`src/rtl/spi_flash_responder.sv`:
```
// rtl/spi_flash_responder.sv - SPI flash responder emulating a boot flash from on-chip memory
module spi_flash_responder #(
    parameter int          ADDR_WIDTH   = 24,
    parameter logic [23:0] JEDEC_ID     = 24'hEF4016,
    parameter int          DUMMY_CYCLES = 8
) (
    input  logic                  clk,
    input  logic                  rst,
    input  logic                  sclk,
    input  logic                  cs_n,
    input  logic [3:0]            qdi,
    output logic [3:0]            qdo,
    output logic [3:0]            oe,
    output logic [ADDR_WIDTH-1:0] mem_addr,
    output logic                  mem_rd,
    input  logic [7:0]            mem_data,
    output logic                  busy,
    output logic                  cmd_err
);

    typedef enum logic [2:0] {
        S_IDLE,
        S_CMD,
        S_ADDR,
        S_DUMMY,
        S_DATA,
        S_ID,
        S_STAT,
        S_IGNORE
    } state_t;

    localparam logic [7:0] DUMMY_LAST = 8'(DUMMY_CYCLES - 1);

    // Only io0 carries initiator data; io1..io3 are inputs we never interpret.
    logic unused_qdi;
    assign unused_qdi = ^qdi[3:1];

    logic [2:0]            sclk_sync_q;
    logic [2:0]            cs_sync_q;
    logic [1:0]            sdi_sync_q;

    state_t                state_q, state_d;
    logic [7:0]            cnt_q, cnt_d;
    logic [22:0]           in_sh_q, in_sh_d;
    logic                  fast_q, fast_d;
    logic                  quad_q, quad_d;
    logic [7:0]            out_sh_q, out_sh_d;
    logic [2:0]            units_q, units_d;
    logic [1:0]            id_idx_q, id_idx_d;
    logic [7:0]            hold_q, hold_d;
    logic                  rd_pend_q, rd_pend_d;
    logic [ADDR_WIDTH-1:0] mem_addr_q, mem_addr_d;
    logic                  mem_rd_q, mem_rd_d;
    logic [3:0]            qdo_q, qdo_d;
    logic [3:0]            oe_q, oe_d;
    logic                  busy_q, busy_d;
    logic                  cmd_err_q, cmd_err_d;
    logic [1:0]            settle_q, settle_d;
    logic                  armed_q, armed_d;

    logic                  sclk_rise, sclk_fall, cs_high, cs_fall, sdi;
    logic [7:0]            cmd_word;
    logic [23:0]           addr_word;
    logic [7:0]            src_byte;
    logic [7:0]            cur_byte;

    assign sclk_rise = sclk_sync_q[1] & ~sclk_sync_q[2];
    assign sclk_fall = ~sclk_sync_q[1] & sclk_sync_q[2];
    assign cs_high   = cs_sync_q[1];
    assign cs_fall   = ~cs_sync_q[1] & cs_sync_q[2];
    assign sdi       = sdi_sync_q[1];
    assign cmd_word  = {in_sh_q[6:0], sdi};
    assign addr_word = {in_sh_q, sdi};

    // Two-stage synchronizers for the async pins plus a third sclk/cs_n stage for edge detection.
    always_ff @(posedge clk) begin
        if (rst) begin
            sclk_sync_q <= 3'b000;
            cs_sync_q   <= 3'b111;
            sdi_sync_q  <= 2'b00;
        end else begin
            sclk_sync_q <= {sclk_sync_q[1:0], sclk};
            cs_sync_q   <= {cs_sync_q[1:0], cs_n};
            sdi_sync_q  <= {sdi_sync_q[0], qdi[0]};
        end
    end

    // Byte presented to the output shifter when it runs empty, chosen by the active command.
    always_comb begin
        src_byte = 8'h00;
        case (state_q)
            S_DATA: src_byte = hold_q;
            S_ID: begin
                case (id_idx_q)
                    2'd0:    src_byte = JEDEC_ID[23:16];
                    2'd1:    src_byte = JEDEC_ID[15:8];
                    default: src_byte = JEDEC_ID[7:0];
                endcase
            end
            default: src_byte = 8'h00;
        endcase
    end

    // Next-state logic: command/address decode on sclk rises, output shifting on sclk falls.
    always_comb begin
        state_d    = state_q;
        cnt_d      = cnt_q;
        in_sh_d    = in_sh_q;
        fast_d     = fast_q;
        quad_d     = quad_q;
        out_sh_d   = out_sh_q;
        units_d    = units_q;
        id_idx_d   = id_idx_q;
        hold_d     = rd_pend_q ? mem_data : hold_q;
        rd_pend_d  = mem_rd_q;
        mem_addr_d = mem_addr_q;
        mem_rd_d   = 1'b0;
        qdo_d      = qdo_q;
        oe_d       = oe_q;
        cmd_err_d  = 1'b0;
        cur_byte   = 8'h00;
        settle_d   = (settle_q == 2'd3) ? settle_q : settle_q + 2'd1;
        // The preset cs_n=1 sync chain would fake a falling edge if reset lands mid-frame,
        // so frames are accepted only after cs_n has genuinely been seen high post-reset.
        armed_d    = armed_q | ((settle_q == 2'd3) & cs_sync_q[1] & cs_sync_q[2]);

        if (cs_high) begin
            state_d = S_IDLE;
            oe_d    = 4'b0000;
            qdo_d   = 4'b0000;
        end else begin
            case (state_q)
                S_IDLE: begin
                    if (cs_fall && armed_q) begin
                        state_d = S_CMD;
                        cnt_d   = 8'd0;
                    end
                end
                S_CMD: begin
                    if (sclk_rise) begin
                        in_sh_d = {in_sh_q[21:0], sdi};
                        cnt_d   = cnt_q + 8'd1;
                        if (cnt_q == 8'd7) begin
                            cnt_d   = 8'd0;
                            units_d = 3'd0;
                            id_idx_d = 2'd0;
                            quad_d  = 1'b0;
                            fast_d  = 1'b0;
                            case (cmd_word)
                                8'h03: state_d = S_ADDR;
                                8'h0B: begin
                                    state_d = S_ADDR;
                                    fast_d  = 1'b1;
                                end
                                8'h6B: begin
                                    state_d = S_ADDR;
                                    fast_d  = 1'b1;
                                    quad_d  = 1'b1;
                                end
                                8'h9F: state_d = S_ID;
                                8'h05: state_d = S_STAT;
                                8'hFF: state_d = S_IGNORE;
                                default: begin
                                    state_d   = S_IGNORE;
                                    cmd_err_d = 1'b1;
                                end
                            endcase
                        end
                    end
                end
                S_ADDR: begin
                    if (sclk_rise) begin
                        in_sh_d = {in_sh_q[21:0], sdi};
                        cnt_d   = cnt_q + 8'd1;
                        if (cnt_q == 8'd23) begin
                            cnt_d      = 8'd0;
                            mem_addr_d = addr_word[ADDR_WIDTH-1:0];
                            if (fast_q) begin
                                state_d = S_DUMMY;
                            end else begin
                                state_d  = S_DATA;
                                mem_rd_d = 1'b1;
                            end
                        end
                    end
                end
                S_DUMMY: begin
                    if (sclk_rise) begin
                        cnt_d = cnt_q + 8'd1;
                        if (cnt_q == DUMMY_LAST) begin
                            cnt_d    = 8'd0;
                            state_d  = S_DATA;
                            mem_rd_d = 1'b1;
                        end
                    end
                end
                S_DATA, S_ID, S_STAT: begin
                    if (sclk_fall) begin
                        if (units_q == 3'd0) begin
                            cur_byte = src_byte;
                            if (state_q == S_DATA) begin
                                mem_addr_d = mem_addr_q + ADDR_WIDTH'(1);
                                mem_rd_d   = 1'b1;
                            end
                            if (state_q == S_ID) begin
                                id_idx_d = (id_idx_q == 2'd2) ? 2'd0 : id_idx_q + 2'd1;
                            end
                        end else begin
                            cur_byte = out_sh_q;
                        end
                        if (quad_q) begin
                            qdo_d    = cur_byte[7:4];
                            out_sh_d = {cur_byte[3:0], 4'b0000};
                            units_d  = (units_q == 3'd0) ? 3'd1 : units_q - 3'd1;
                            oe_d     = 4'b1111;
                        end else begin
                            qdo_d    = {2'b00, cur_byte[7], 1'b0};
                            out_sh_d = {cur_byte[6:0], 1'b0};
                            units_d  = (units_q == 3'd0) ? 3'd7 : units_q - 3'd1;
                            oe_d     = 4'b0010;
                        end
                    end
                end
                default: ;
            endcase
        end

        busy_d = (state_d != S_IDLE);
    end

    // State and registered outputs.
    always_ff @(posedge clk) begin
        if (rst) begin
            state_q    <= S_IDLE;
            cnt_q      <= 8'd0;
            in_sh_q    <= 23'd0;
            fast_q     <= 1'b0;
            quad_q     <= 1'b0;
            out_sh_q   <= 8'h00;
            units_q    <= 3'd0;
            id_idx_q   <= 2'd0;
            hold_q     <= 8'h00;
            rd_pend_q  <= 1'b0;
            mem_addr_q <= '0;
            mem_rd_q   <= 1'b0;
            qdo_q      <= 4'b0000;
            oe_q       <= 4'b0000;
            busy_q     <= 1'b0;
            cmd_err_q  <= 1'b0;
            settle_q   <= 2'd0;
            armed_q    <= 1'b0;
        end else begin
            state_q    <= state_d;
            cnt_q      <= cnt_d;
            in_sh_q    <= in_sh_d;
            fast_q     <= fast_d;
            quad_q     <= quad_d;
            out_sh_q   <= out_sh_d;
            units_q    <= units_d;
            id_idx_q   <= id_idx_d;
            hold_q     <= hold_d;
            rd_pend_q  <= rd_pend_d;
            mem_addr_q <= mem_addr_d;
            mem_rd_q   <= mem_rd_d;
            qdo_q      <= qdo_d;
            oe_q       <= oe_d;
            busy_q     <= busy_d;
            cmd_err_q  <= cmd_err_d;
            settle_q   <= settle_d;
            armed_q    <= armed_d;
        end
    end

    assign qdo      = qdo_q;
    assign oe       = oe_q;
    assign mem_addr = mem_addr_q;
    assign mem_rd   = mem_rd_q;
    assign busy     = busy_q;
    assign cmd_err  = cmd_err_q;

endmodule

```
`config.mk`:
```
export PLATFORM = ihp-sg13g2
export DESIGN_NAME = spi_flash_responder
export DESIGN_NICKNAME = d
export VERILOG_FILES = /design/src/rtl/spi_flash_responder.sv
export SDC_FILE = /design/constraint.sdc
export NUM_CORES = 1
export LEC_CHECK = 0
export CAP_MARGIN = 15
export CORE_ASPECT_RATIO = 1.25
export CORE_MARGIN = 18
export CORE_UTILIZATION = 65
export DETAILED_ROUTE_END_ITERATION = 10
export DONT_BUFFER_PORTS = 1
export GPL_TIMING_DRIVEN = 1
export PLACE_DENSITY_LB_ADDON = 0.1
export SLEW_MARGIN = 20
export SYNTH_ARGS = -nofsm -noshare
export SYNTH_HDL_FRONTEND = slang
export SYNTH_SLANG_ARGS = --single-unit
export TNS_END_PERCENT = 100
```
`constraint.sdc`:
```
create_clock -name clk -period 3.55 [get_ports clk]
set_clock_uncertainty 0.1 [all_clocks]
set_input_delay 0.5325 -clock clk [delete_from_list [all_inputs] [get_ports clk]]
set_output_delay 0.5325 -clock clk [all_outputs]
set_load 0.02 [all_outputs]
```
* Yosys cells after proc, flatten, opt, wreduce, memory -nomap -nowiden *
Index checks and enable logic that the tools add are counted.

storage, ports and cells
  bits in registers = 104
  bits in latches = 0
  memory bits (writable) = 0
  bits in read-only memories = 0
  input bits = 16
  output and inout bits = 35
  memories = 0

cells by class
  add/subtract/negate cells = 5
  multipliers = 0
  div/mod/pow operators = 0
  $lt $le $gt $ge = 0
  equality and inequality tests = 27
  shift operators = 0
  muxes and demuxes = 55
  bitwise operators = 12
  reduce and logical (&&, ||, !) cells = 24

operators by type and width
  operator                                       count
  2-to-1 mux 24 bit                              5
  2-to-1 mux 8 bit                               7
  one-hot mux 24 bit (2 select lines)            1
  2-to-1 mux 3 bit                               15
  one-hot mux 8 bit (2 select lines)             2
  adder 24 x 1 -> 24 bit, second input constant  1
  one-hot mux 8 bit (3 select lines)             1
  inequality test 2 bit, second input constant   9
  == test 8 x 3 -> 1 bit, second input constant  2
  == test 8 bit, second input constant           2
  AND reduction 7 bit                            2
  2-to-1 mux 2 bit                               6
  one-hot mux 3 bit (4 select lines)             1
  2-to-1 mux 1 bit                               11
  AND reduction 5 bit                            2
  == test 3 bit, second input constant           3
  one-hot mux 3 bit (3 select lines)             1
  adder 8 x 1 -> 8 bit, second input constant    1
  == test 8 x 2 -> 1 bit, second input constant  1
  == test 8 x 4 -> 1 bit, second input constant  1
  == test 8 x 5 -> 1 bit, second input constant  1
  == test 8 x 7 -> 1 bit, second input constant  1
  2-to-1 mux 4 bit                               2
  OR reduction 2 bit                             4
  other kinds (24)                               41

* Longest topological paths before layout *
Gate-level depths: netlist of run 1.

  depth in word-level cells = 8
  depth in mapped cells = 9
  gate-level depth less buffers = 5

* Worst setup path after synthesis of run 1 *
No wires, ideal clock.

  kind = register to register
  start = reg mem_addr_q[0] (netlist: mem_addr[0])
  end = reg mem_addr_q[22] (netlist: mem_addr[22])
  setup time = 126 ps
  arrival = 1,141 ps
  setup slack = 2,183 ps
  stages on the path, launching flop included = 9
  clock period less this slack = 1,367 ps
  path through = dfrbpq_1 -> buf_2 -> and4_1 -> buf_2 -> nand4_1 -> buf_1 -> nor4_1 -> o21ai_1 -> a21oi_1

between the ends
  word-level cells in the longest chain between the ends = 5

RTL lines
  what                                 RTL line  source
  start: declaration                   52        logic [ADDR_WIDTH-1:0] mem_addr_q, mem_addr_d;
  start signal: assignment             263       mem_addr_q <= mem_addr_d;
  adder 24 x 1 -> 24 bit               202       mem_addr_d = mem_addr_q + ADDR_WIDTH'(1);
  2-to-1 mux 24 bit                    201       if (state_q == S_DATA) begin
  2-to-1 mux 24 bit                    199       if (units_q == 3'd0) begin
  2-to-1 mux 24 bit                    198       if (sclk_fall) begin
  one-hot mux 24 bit (2 select lines)  132       case (state_q)

Every way passes these cells. The select of a mux whose other input is x is not followed.
A chain may end at the register's enable or synchronous reset.

* Worst setup path in the final report of run 1 *
  start = reg state_q[2]
  end = reg mem_addr_q[21] (netlist: mem_addr[21])

between the ends
  word-level cells in the longest chain between the ends = 4
  elaborated cells on any way between the ends = 13
  classes of those cells = eq/ne (9); mux (1); reduce/logical (3)

RTL lines
  what                                                                                 RTL line  source
  start: declaration                                                                   42        state_t state_q, state_d;
  start signal: assignment                                                             253       state_q <= state_d;
  == test 3 bit, on equally long branches                                              132, 201
  OR reduction 3 bit                                                                   132
  inequality test 2 bit (no source line) / nonzero test 2 bit (equally long branches)  -
  AND reduction 7 bit (no source line)                                                 -

Parallel ways exist; a longest one is shown, timed or not.

==> results of run 1 <==
[cell usage after synthesis]
| cell | instances |
|---|---|
| dfrbpq_1 | 101 |
| nand2b_1 | 22 |
| buf_8 | 3 |
| nand3_1 | 25 |
| inv_1 | 35 |
| xor2_1 | 2 |
| a221oi_1 | 6 |
| or3_1 | 2 |
| nor2_2 | 1 |
| nor2b_1 | 16 |
| and3_1 | 11 |
| or4_1 | 6 |
| and2_1 | 31 |
| nand2_1 | 101 |
| nor4_1 | 20 |
| mux2_1 | 6 |
| nor3_2 | 1 |
| nor3_1 | 22 |
| buf_1 | 48 |
| a21oi_1 | 76 |
| a22oi_1 | 8 |
| nor2_1 | 31 |
| buf_4 | 1 |
| nand3b_1 | 2 |
| a21o_1 | 31 |
| and4_1 | 5 |
| or2_1 | 6 |
| o21ai_1 | 52 |
| nand4_1 | 19 |
| xnor2_1 | 5 |
| tiehi | 1 |
| buf_2 | 12 |
[report_power, final]
part / internal (W) / switching (W) / total, W
registers: 0.00154 / 0.00000320 / 0.00155
clock network: 0.000684 / 0.000335 / 0.00102
logic: 0.00000532 / 0.0000205 / 0.0000259
[metrics by stage]
stage	instances	hold WS, ps	setup slack, ps	power [W]
2_1_floorplan	808	146	2180	0.00159
3_3_place_gp	785	156	1360	0.00158
3_5_place_dp	785	157	1320	0.00158
4_1_cts	813	166	1310	0.00260
5_1_grt	813	177	1070	0.00266
6_report	813	162	1270	0.00259
[area by class of cell]
| class | instances | share of cell area [%] |
|---|---|---|
| clock buffer | 17 | 6.36 |
| clock inverter | 11 | 0.508 |
| timing repair buffer | 41 | 2.53 |
| sequential | 101 | 42.0 |
| tie | 101 | 6.22 |
| inverter | 35 | 1.62 |
| multi-input combinational | 507 | 40.8 |
[path summary, 6_finish.rpt]
kind / start / endpoint / slack [ps]
worst max-delay path: state_q[2] / mem_addr[21] / 1270
worst min-delay path: sdi_sync_q[0] / sdi_sync_q[1] / 160
worst max register to register: state_q[2] / mem_addr[21] / 1270
worst min register to register: sdi_sync_q[0] / sdi_sync_q[1] / 160
[logic make-up after synthesis]
logic type,count (synthesis),share of synthesized area [%]
AND/OR/NAND/NOR,321,27.3
other,1,0.0692
buffers and inverters,99,6.98
AO/OA/AOI/OAI,173,16.5
multiplexers,6,1.04
XOR/XNOR,7,0.968
flip-flops,101,47.1
[cells in the final DEF (no fill, tap or decap), drive strengths merged, types with 5 or more instances in the layout]
master,Yosys,layout
buf,64,58
mux2,6,6
o21ai,52,52
inv,35,46
nand4,19,19
nor4,20,20
or2,6,6
and4,5,5
nand3,25,25
nor2b,16,16
a22oi,8,8
nand2b,22,22
nor3,23,23
a221oi,6,6
and2,31,31
nor2,32,32
xnor2,5,5
tiehi,1,101
nand2,101,101
dfrbpq,101,101
or4,6,6
a21o,31,31
a21oi,76,76
and3,11,11
[worst reg2reg max path: stages (launching register included)]
cell and delay, ps:
dfrbpq_1 200, nor2b_1 300, nand3_1 200, a221oi_1 470, buf_1 270, buf_1 200, buf_1 190, a21o_1 150
a21oi_1 80
[metal layers]
metal	share of wire, %	GRT usage [%]	up-vias
Metal4	6.5	0.585	4
Metal5	0.058	0	-
Metal2	56	28.2	2333
Metal3	38	13.5	233
Metal1	-	-	2617
[flip-flops by register name, summed over array words and instances, names as in the netlist, 2 cells and up]
signal and cells:
mem_addr 24, in_sh_q 23, cnt_q 8, hold_q 8
out_sh_q 7, qdo 4, cs_sync_q 3, sclk_sync_q 3
state_q 3, units_q 3, id_idx_q 2, oe 2
sdi_sync_q 2, settle_q 2
==> impl_metrics.ini, run 1 <==
[timing]
worst_pin_slew_ps = 499
fmax_mhz = 439
final_period_minus_worst_setup_slack_ps = 2280
fanout_violations = 1
timing.slew.headroom_pct = 80.1
report.final.setup_viol = 0
report.final.hold_viol_count = 0
final-max-slew-violation-count = 0
unrepaired_setup_endpoints_after_global_routing = false
timing.setup.tns_ps = 0
final.period_utilization_pct = 64.1

[finish]
final_util_pct = 74.4
multi_input_area_sq_um = 4810
area_growth_syn_to_layout_pct = 12.3
diodes = 0
net_count_final = 820
area.sequential_sq_um = 4950
final_design_area_no_fill_sq_um = 11800
post_route_cells_drive_above_1_share_pct = 2.34
fillCellCount = 737

[placed_design]
placed_area_sq_um = 11000
detailedPlacementHpwl_microns = 14300
gpl.final_weighted_congestion = 0.480
placement.io_buffers = 0

[drt]
detailroute.via_count = 5187
detail_route.wirelength.metal2_microns = 10600
remaining_drc_errors = 0
wl_metal4_microns = 1230
detail_route.iter0.violations = 458
final_antenna_net_count = 0
detail_route.vias_per_cell = 6.38
drtPass1Iterations = 5
routedWlPerCell_microns = 23.4
postRouteWirelength_microns = 19000
routed-wl-metal3_microns = 7210

[status]
violated_checks = max-fanout violations
status = complete, but fails checks

[setup_path]
timing.critical_path.depth = 8
timing.critical_path.buf_inv = 3
critical_path.endpoint_type = flip-flop
critical-path-top-cell-by-count = buf_1
cpMaxStageDelayCell = a221oi_1
worstPathMaxFanout = 8
setup.worst_path.class = reg2reg
worst_path_dominant_cell_family = compound AO/OA/AOI/OAI gates
critical-path-max-stage-delay_ps = 470
r2r_cells = 8
crit_path_cells = nor2b_1 > nand3_1 > a221oi_1 > buf_1 > buf_1 > buf_1 > a21o_1 > a21oi_1
required_ps = 3620
arrival_ps = 2350
timing.critical_path.from_type = flip-flop

[synth]
netlist.area_leader.share_pct = 47.1
yosysUniqueCellTypes = 32
synth.yosys.seq_area_share_pct = 47.1
yosys_warnings = 1
synth.cell_area_sq_um = 10500
avgSynthCellArea_sq_um = 14.8
synth_top_cells_by_area = dfrbpq_1 (47%), nand2_1 (7.0%), a21oi_1 (6.6%), o21ai_1 (4.5%), a21o_1 (3.8%)
synth-seq-cells = 101
synth_largest_area_cell = dfrbpq_1
netlist_instances = 708

[clock_network]
ctsLongestPathBuffers = 2
cts_buf_count = 17
total_setup_buffers_inserted_after_cts = 0
clkLatencyLatePin_ps = 300
cts.htree.levels = 4
post_cts_resized = 0
cts.sink_count = 101
clock-root-buffer = buf_8
clk_pin_slew_worst_paths_ps = 30
cts_tree = built
hold_buffers = 0

[floorplanning]
placementRows = 37
start_util_pct = 66.2
i_o_pins = 51
tapCellCount = 0
die_y_microns = 178
die_area_sq_um = 26600
core_region_area_sq_um = 15800
die_w_microns = 150

[pwr]
vdd_drop_max_v = 0.00240
powerDensity_nw_per_um2 = 220
cellLeakagePower_nw = 307

[global_route]
grt_overflow_total = 0
first_global_vias = 4818
antenna_violations_before_repair = 0
grt.total_usage_pct = 10.1
grt_first_pass_wirelength_microns = 31000
grt_max_degree = 85

[run]
cap_viol_max_count = 0

[hold_path]
hold_path_depth = 1
hold_path_class = reg2reg
No activity file was read; power rests on OpenSTA's default activity.
==> run 2: changes to the inputs <==
--- a/config.mk
+++ b/config.mk
@@ -8,7 +8,7 @@
 export CAP_MARGIN = 15
 export CORE_ASPECT_RATIO = 1.25
 export CORE_MARGIN = 18
-export CORE_UTILIZATION = 65
+export CORE_UTILIZATION = 57
 export DETAILED_ROUTE_END_ITERATION = 10
 export DONT_BUFFER_PORTS = 1
 export GPL_TIMING_DRIVEN = 1
==> constraint.sdc (replaced) <==
create_clock -name clk -period 1.9 [get_ports clk]
set_clock_uncertainty 0.1 [all_clocks]
set_input_delay 0.285 -clock clk [delete_from_list [all_inputs] [get_ports clk]]
set_output_delay 0.285 -clock clk [all_outputs]
set_load 0.02 [all_outputs]
==> run 2 against run 1 <==
Against the previous run: the flow still finishes with violations (max-fanout violations); via count increased by 2.7%; flip-flop and latch count unchanged; sequential share of layout area decreased by 1.7 points; largest cell class unchanged; fmax increased by 38%; critical endpoint is now mem_addr[13]; die area increased by 11%; non-clock buffer count increased by 43; clock power increased by 88%; total power increased by 89%; utilization decreased by 5.6 points; sequential power increased by 86%; register-to-register slack got worse by 1000 ps; clock-buffer cell count unchanged.
==> impl_metrics.ini, run 2 (synthesis gave the netlist of run 1 again) <==
[status]
status = complete, but fails checks
violated_checks = max-fanout violations

[placed_design]
placement.io_buffers = 0
gpl.final_weighted_congestion = 0.487
post-place-ws_ps = 260
placed_area_sq_um = 11100
detailedPlacementHpwl_microns = 14500

[floorplanning]
die_y_microns = 188
placementRows = 39
start_util_pct = 58.9
die_w_microns = 157
i_o_pins = 51
tapCellCount = 0
core_region_area_sq_um = 17800
die_area_sq_um = 29500

[pwr]
vdd_drop_max_v = 0.00947
cellLeakagePower_nw = 404
powerDensity_nw_per_um2 = 399
report.power.total_w = 0.00490

[drt]
wl_metal4_microns = 1290
detail_route.vias_per_cell = 6.22
routedWlPerCell_microns = 23.8
detail_route.wirelength.metal2_microns = 11000
detailroute.via_count = 5328
postRouteWirelength_microns = 20400
routed-wl-metal3_microns = 8050
final_antenna_net_count = 0
remaining_drc_errors = 0
drtPass1Iterations = 4
detail_route.iter0.violations = 359

[clock_network]
post_cts_resized = 0
cts_tree = built
cts_buf_count = 17
clkLatencyLatePin_ps = 300
clock-root-buffer = buf_8
cts.sink_count = 101
cts.htree.levels = 4
clk_pin_slew_worst_paths_ps = 30
ctsLongestPathBuffers = 2

[hold_path]
hold_path_class = in2reg

[global_route]
grt.total_usage_pct = 9.36
antenna_violations_before_repair = 0
grt_overflow_total = 0
grt_max_degree = 37
first_global_vias = 5024
grt_first_pass_wirelength_microns = 32200

[setup_path]
required_ps = 1970
worstPathMaxFanout = 8
critical_path.endpoint_type = flip-flop
setup.worst_path.class = reg2reg
timing.critical_path.from_type = flip-flop
arrival_ps = 1730

[timing]
fmax_mhz = 605
timing.setup.tns_ps = 0
timing.slew.headroom_pct = 83.2
worst_pin_slew_ps = 422
final.period_utilization_pct = 87.1
setup_slack_of_the_critical_path_after_layout_ps = 246
report.final.hold_viol_count = 0
final_period_minus_worst_setup_slack_ps = 1650
report.final.setup_viol = 0
unrepaired_setup_endpoints_after_global_routing = false
final-max-slew-violation-count = 0
fanout_violations = 1

[finish]
final_design_area_no_fill_sq_um = 12300
net_count_final = 863
final_util_pct = 68.8
layout_common_cells = nand2_1 (101), dfrbpq_1 (101), tiehi (101)
post_route_cells_drive_above_1_share_pct = 2.57
diodes = 0
area_growth_syn_to_layout_pct = 16.9
largest_register_ffs = 24

[run]
cap_viol_max_count = 0
==> run 2: through the flow <==
stage | hold WS [ps] | cells
6_report | 9.55 | 856
5_1_grt | 3.95 | 856
4_1_cts | 1.20 | 844
3_5_place_dp | 155 | 801
3_3_place_gp | 156 | 801
2_1_floorplan | 146 | 808
==> run 2: power by group <==
| group | total, W | internal, W | switching [W] |
|---|---|---|---|
| Clock | 0.00192 | 0.00128 | 0.000639 |
| Sequential | 0.00289 | 0.00288 | 0.00000574 |
| Combinational | 0.0000892 | 0.0000312 | 0.0000579 |
| Total | 0.00490 | 0.00419 | 0.000703 |
==> run 2: path summary, 6_finish.rpt <==
kind,from,endpoint,slack (ps),depth (start not counted)
setup / recovery,cnt_q[5],mem_addr[13],250,8
hold / removal,rst,cs_sync_q[0],10,1
setup reg to reg,cnt_q[5],mem_addr[13],250,8
hold reg to reg,sdi_sync_q[0],sdi_sync_q[1],160,1
==> run 2: what timing repair did <==
action                                 4_1_cts  5_1_grt
hold buffers                                15        1
endpoints found under the hold margin       35        1
setup buffers                                0        0
==> run 2: layout make-up <==
type | instances | area, sq um
Timing Repair Buffer | 84 | 780
Tie cell | 101 | 733
Fill cell | 886 | 5560
Clock inverter | 11 | 59.9
Clock buffer | 17 | 749
Inverter | 35 | 191
Sequential cell | 101 | 4950
Multi-Input combinational cell | 507 | 4810
==> run 2: critical path, stage by stage, from the launching register on <==
cell	delay [ps]
dfrbpq_1	210
nor4_1	310
nand3_1	150
a221oi_1	210
buf_8	140
buf_2	90
buf_1	120
a21o_1	120
a21oi_1	60
==> run 2: layer usage <==
metal | vias to the layer above | global-route usage, % | part of all wire (%)
Metal5 | - | 0 | 0.20
Metal4 | 2 | 1.04 | 6.3
Metal3 | 216 | 13.3 | 40
Metal2 | 2410 | 24.2 | 54
Metal1 | 2700 | - | -
==> run 3: changes to the inputs <==
--- a/config.mk
+++ b/config.mk
@@ -12,6 +12,7 @@
 export DETAILED_ROUTE_END_ITERATION = 10
 export DONT_BUFFER_PORTS = 1
 export GPL_TIMING_DRIVEN = 1
+export HOLD_SLACK_MARGIN = 0.1
 export PLACE_DENSITY_LB_ADDON = 0.1
 export SLEW_MARGIN = 20
 export SYNTH_ARGS = -nofsm -noshare
==> run 3 against run 2 <==
Against the previous run: largest cell class unchanged; largest power group unchanged; die area is the same; sequential power is essentially flat; clock power is essentially flat; critical path type unchanged; critical endpoint is now cnt_q[2]; the flow still finishes with violations (max-fanout violations); sequential share of layout area shrank 0.84 points.
==> impl_metrics.ini, run 3 (synthesis gave the netlist of run 1 again) <==
[finish]
post_route_cells_drive_above_1_share_pct = 2.76
final_util_pct = 70.2
layout_common_cells = dfrbpq_1 (101), tiehi (101), nand2_1 (100)
largest_register_ffs = 24
net_count_final = 878
area_growth_syn_to_layout_pct = 19.4
diodes = 0
final_design_area_no_fill_sq_um = 12500

[run]
cap_viol_max_count = 0

[timing]
timing.slew.headroom_pct = 82.0
report.final.hold_viol_count = 0
fanout_violations = 1
worst_pin_slew_ps = 451
final.period_utilization_pct = 91.7
final_period_minus_worst_setup_slack_ps = 1740
unrepaired_setup_endpoints_after_global_routing = false
timing.setup.tns_ps = 0
fmax_mhz = 574
report.final.setup_viol = 0
final-max-slew-violation-count = 0

[clock_network]
total_setup_buffers_inserted_after_cts = 0
cts.htree.levels = 4
clock-root-buffer = buf_8
cts.sink_count = 101
clkLatencyLatePin_ps = 300
clk_pin_slew_worst_paths_ps = 30
cts_tree = built
ctsLongestPathBuffers = 2
cts_buf_count = 17

[global_route]
grt.total_usage_pct = 9.63
grt_max_degree = 57
grt_overflow_total = 0
antenna_violations_before_repair = 0
grt_first_pass_wirelength_microns = 33100
first_global_vias = 5164

[pwr]
powerDensity_nw_per_um2 = 391
vdd_drop_max_v = 0.00947
cellLeakagePower_nw = 395

[floorplanning]
i_o_pins = 51
die_w_microns = 157
die_area_sq_um = 29500
tapCellCount = 0
start_util_pct = 58.9
placementRows = 39
core_region_area_sq_um = 17800
die_y_microns = 188

[drt]
detailroute.via_count = 5451
remaining_drc_errors = 0
detail_route.iter0.violations = 373
final_antenna_net_count = 0
postRouteWirelength_microns = 20900
routedWlPerCell_microns = 24.0
drtPass1Iterations = 4
detail_route.vias_per_cell = 6.26

[setup_path]
setup.worst_path.class = reg2reg
worstPathMaxFanout = 8
required_ps = 1980
critical_path.endpoint_type = flip-flop
timing.critical_path.from_type = flip-flop
arrival_ps = 1830

[placed_design]
gpl.final_weighted_congestion = 0.487
placement.io_buffers = 0
placed_area_sq_um = 11100
detailedPlacementHpwl_microns = 14500

[status]
status = complete, but fails checks
violated_checks = max-fanout violations

[hold_path]
hold_path_class = in2reg
## run 3: repair_timing
item / in CTS / in global routing
resized for setup: 0 / 2
endpoints found under the setup margin: 0 / 1
endpoints found under the hold margin: 78 / 0
hold buffers: 32 / 0
## run 3: per-layer routing
metal   vias to the layer above  GRT usage (%)  routed length (microns)
Metal2                     2480           25.6                    11300
Metal4                        2          0.890                     1570
Metal1                     2732              -                        -
Metal3                      237           13.2                     8020
Metal5                        -              0                       33
## run 3: layout make-up
cell class	count	area [sq um]
fill	859	5310
sequential	101	4950
multi-input combinational	507	4810
timing repair buffer	99	1040
clock buffer	17	749
tie	101	733
inverter	35	191
clock inverter	11	59.9
## run 3: worst paths after layout
path | startpoint | to | slack [ps] | cells after the start
setup / recovery | state_q[0] | cnt_q[2] | 160 | 8
hold / removal | rst | cs_sync_q[2] | 130 | 1
setup reg to reg | state_q[0] | cnt_q[2] | 160 | 8
hold reg to reg | sdi_sync_q[0] | sdi_sync_q[1] | 160 | 1
## run 3: through the flow
step	hold slack, ps	setup WS (ps)	total power, W	std cells
2_1_floorplan	146	533	0.00296	808
3_3_place_gp	156	265	0.00296	801
3_5_place_dp	155	260	0.00296	801
4_1_cts	120	108	0.00492	861
5_1_grt	129	54.0	0.00501	871
6_report	126	158	0.00490	871
## run 3: power breakdown
group / internal, W / switching, W
combinational: 0.0000370 / 0.0000591
clock: 0.00128 / 0.000639
sequential: 0.00288 / 0.00000609
total: 0.00420 / 0.000704
## run 3: critical path, stage by stage (launching register included)
cell	delay (ps)
dfrbpq_1	240
buf_2	150
buf_1	120
nor2_1	60
mux2_1	250
nand2_2	120
o21ai_1	120
a21oi_1	80
dlygate4sd3_1	390
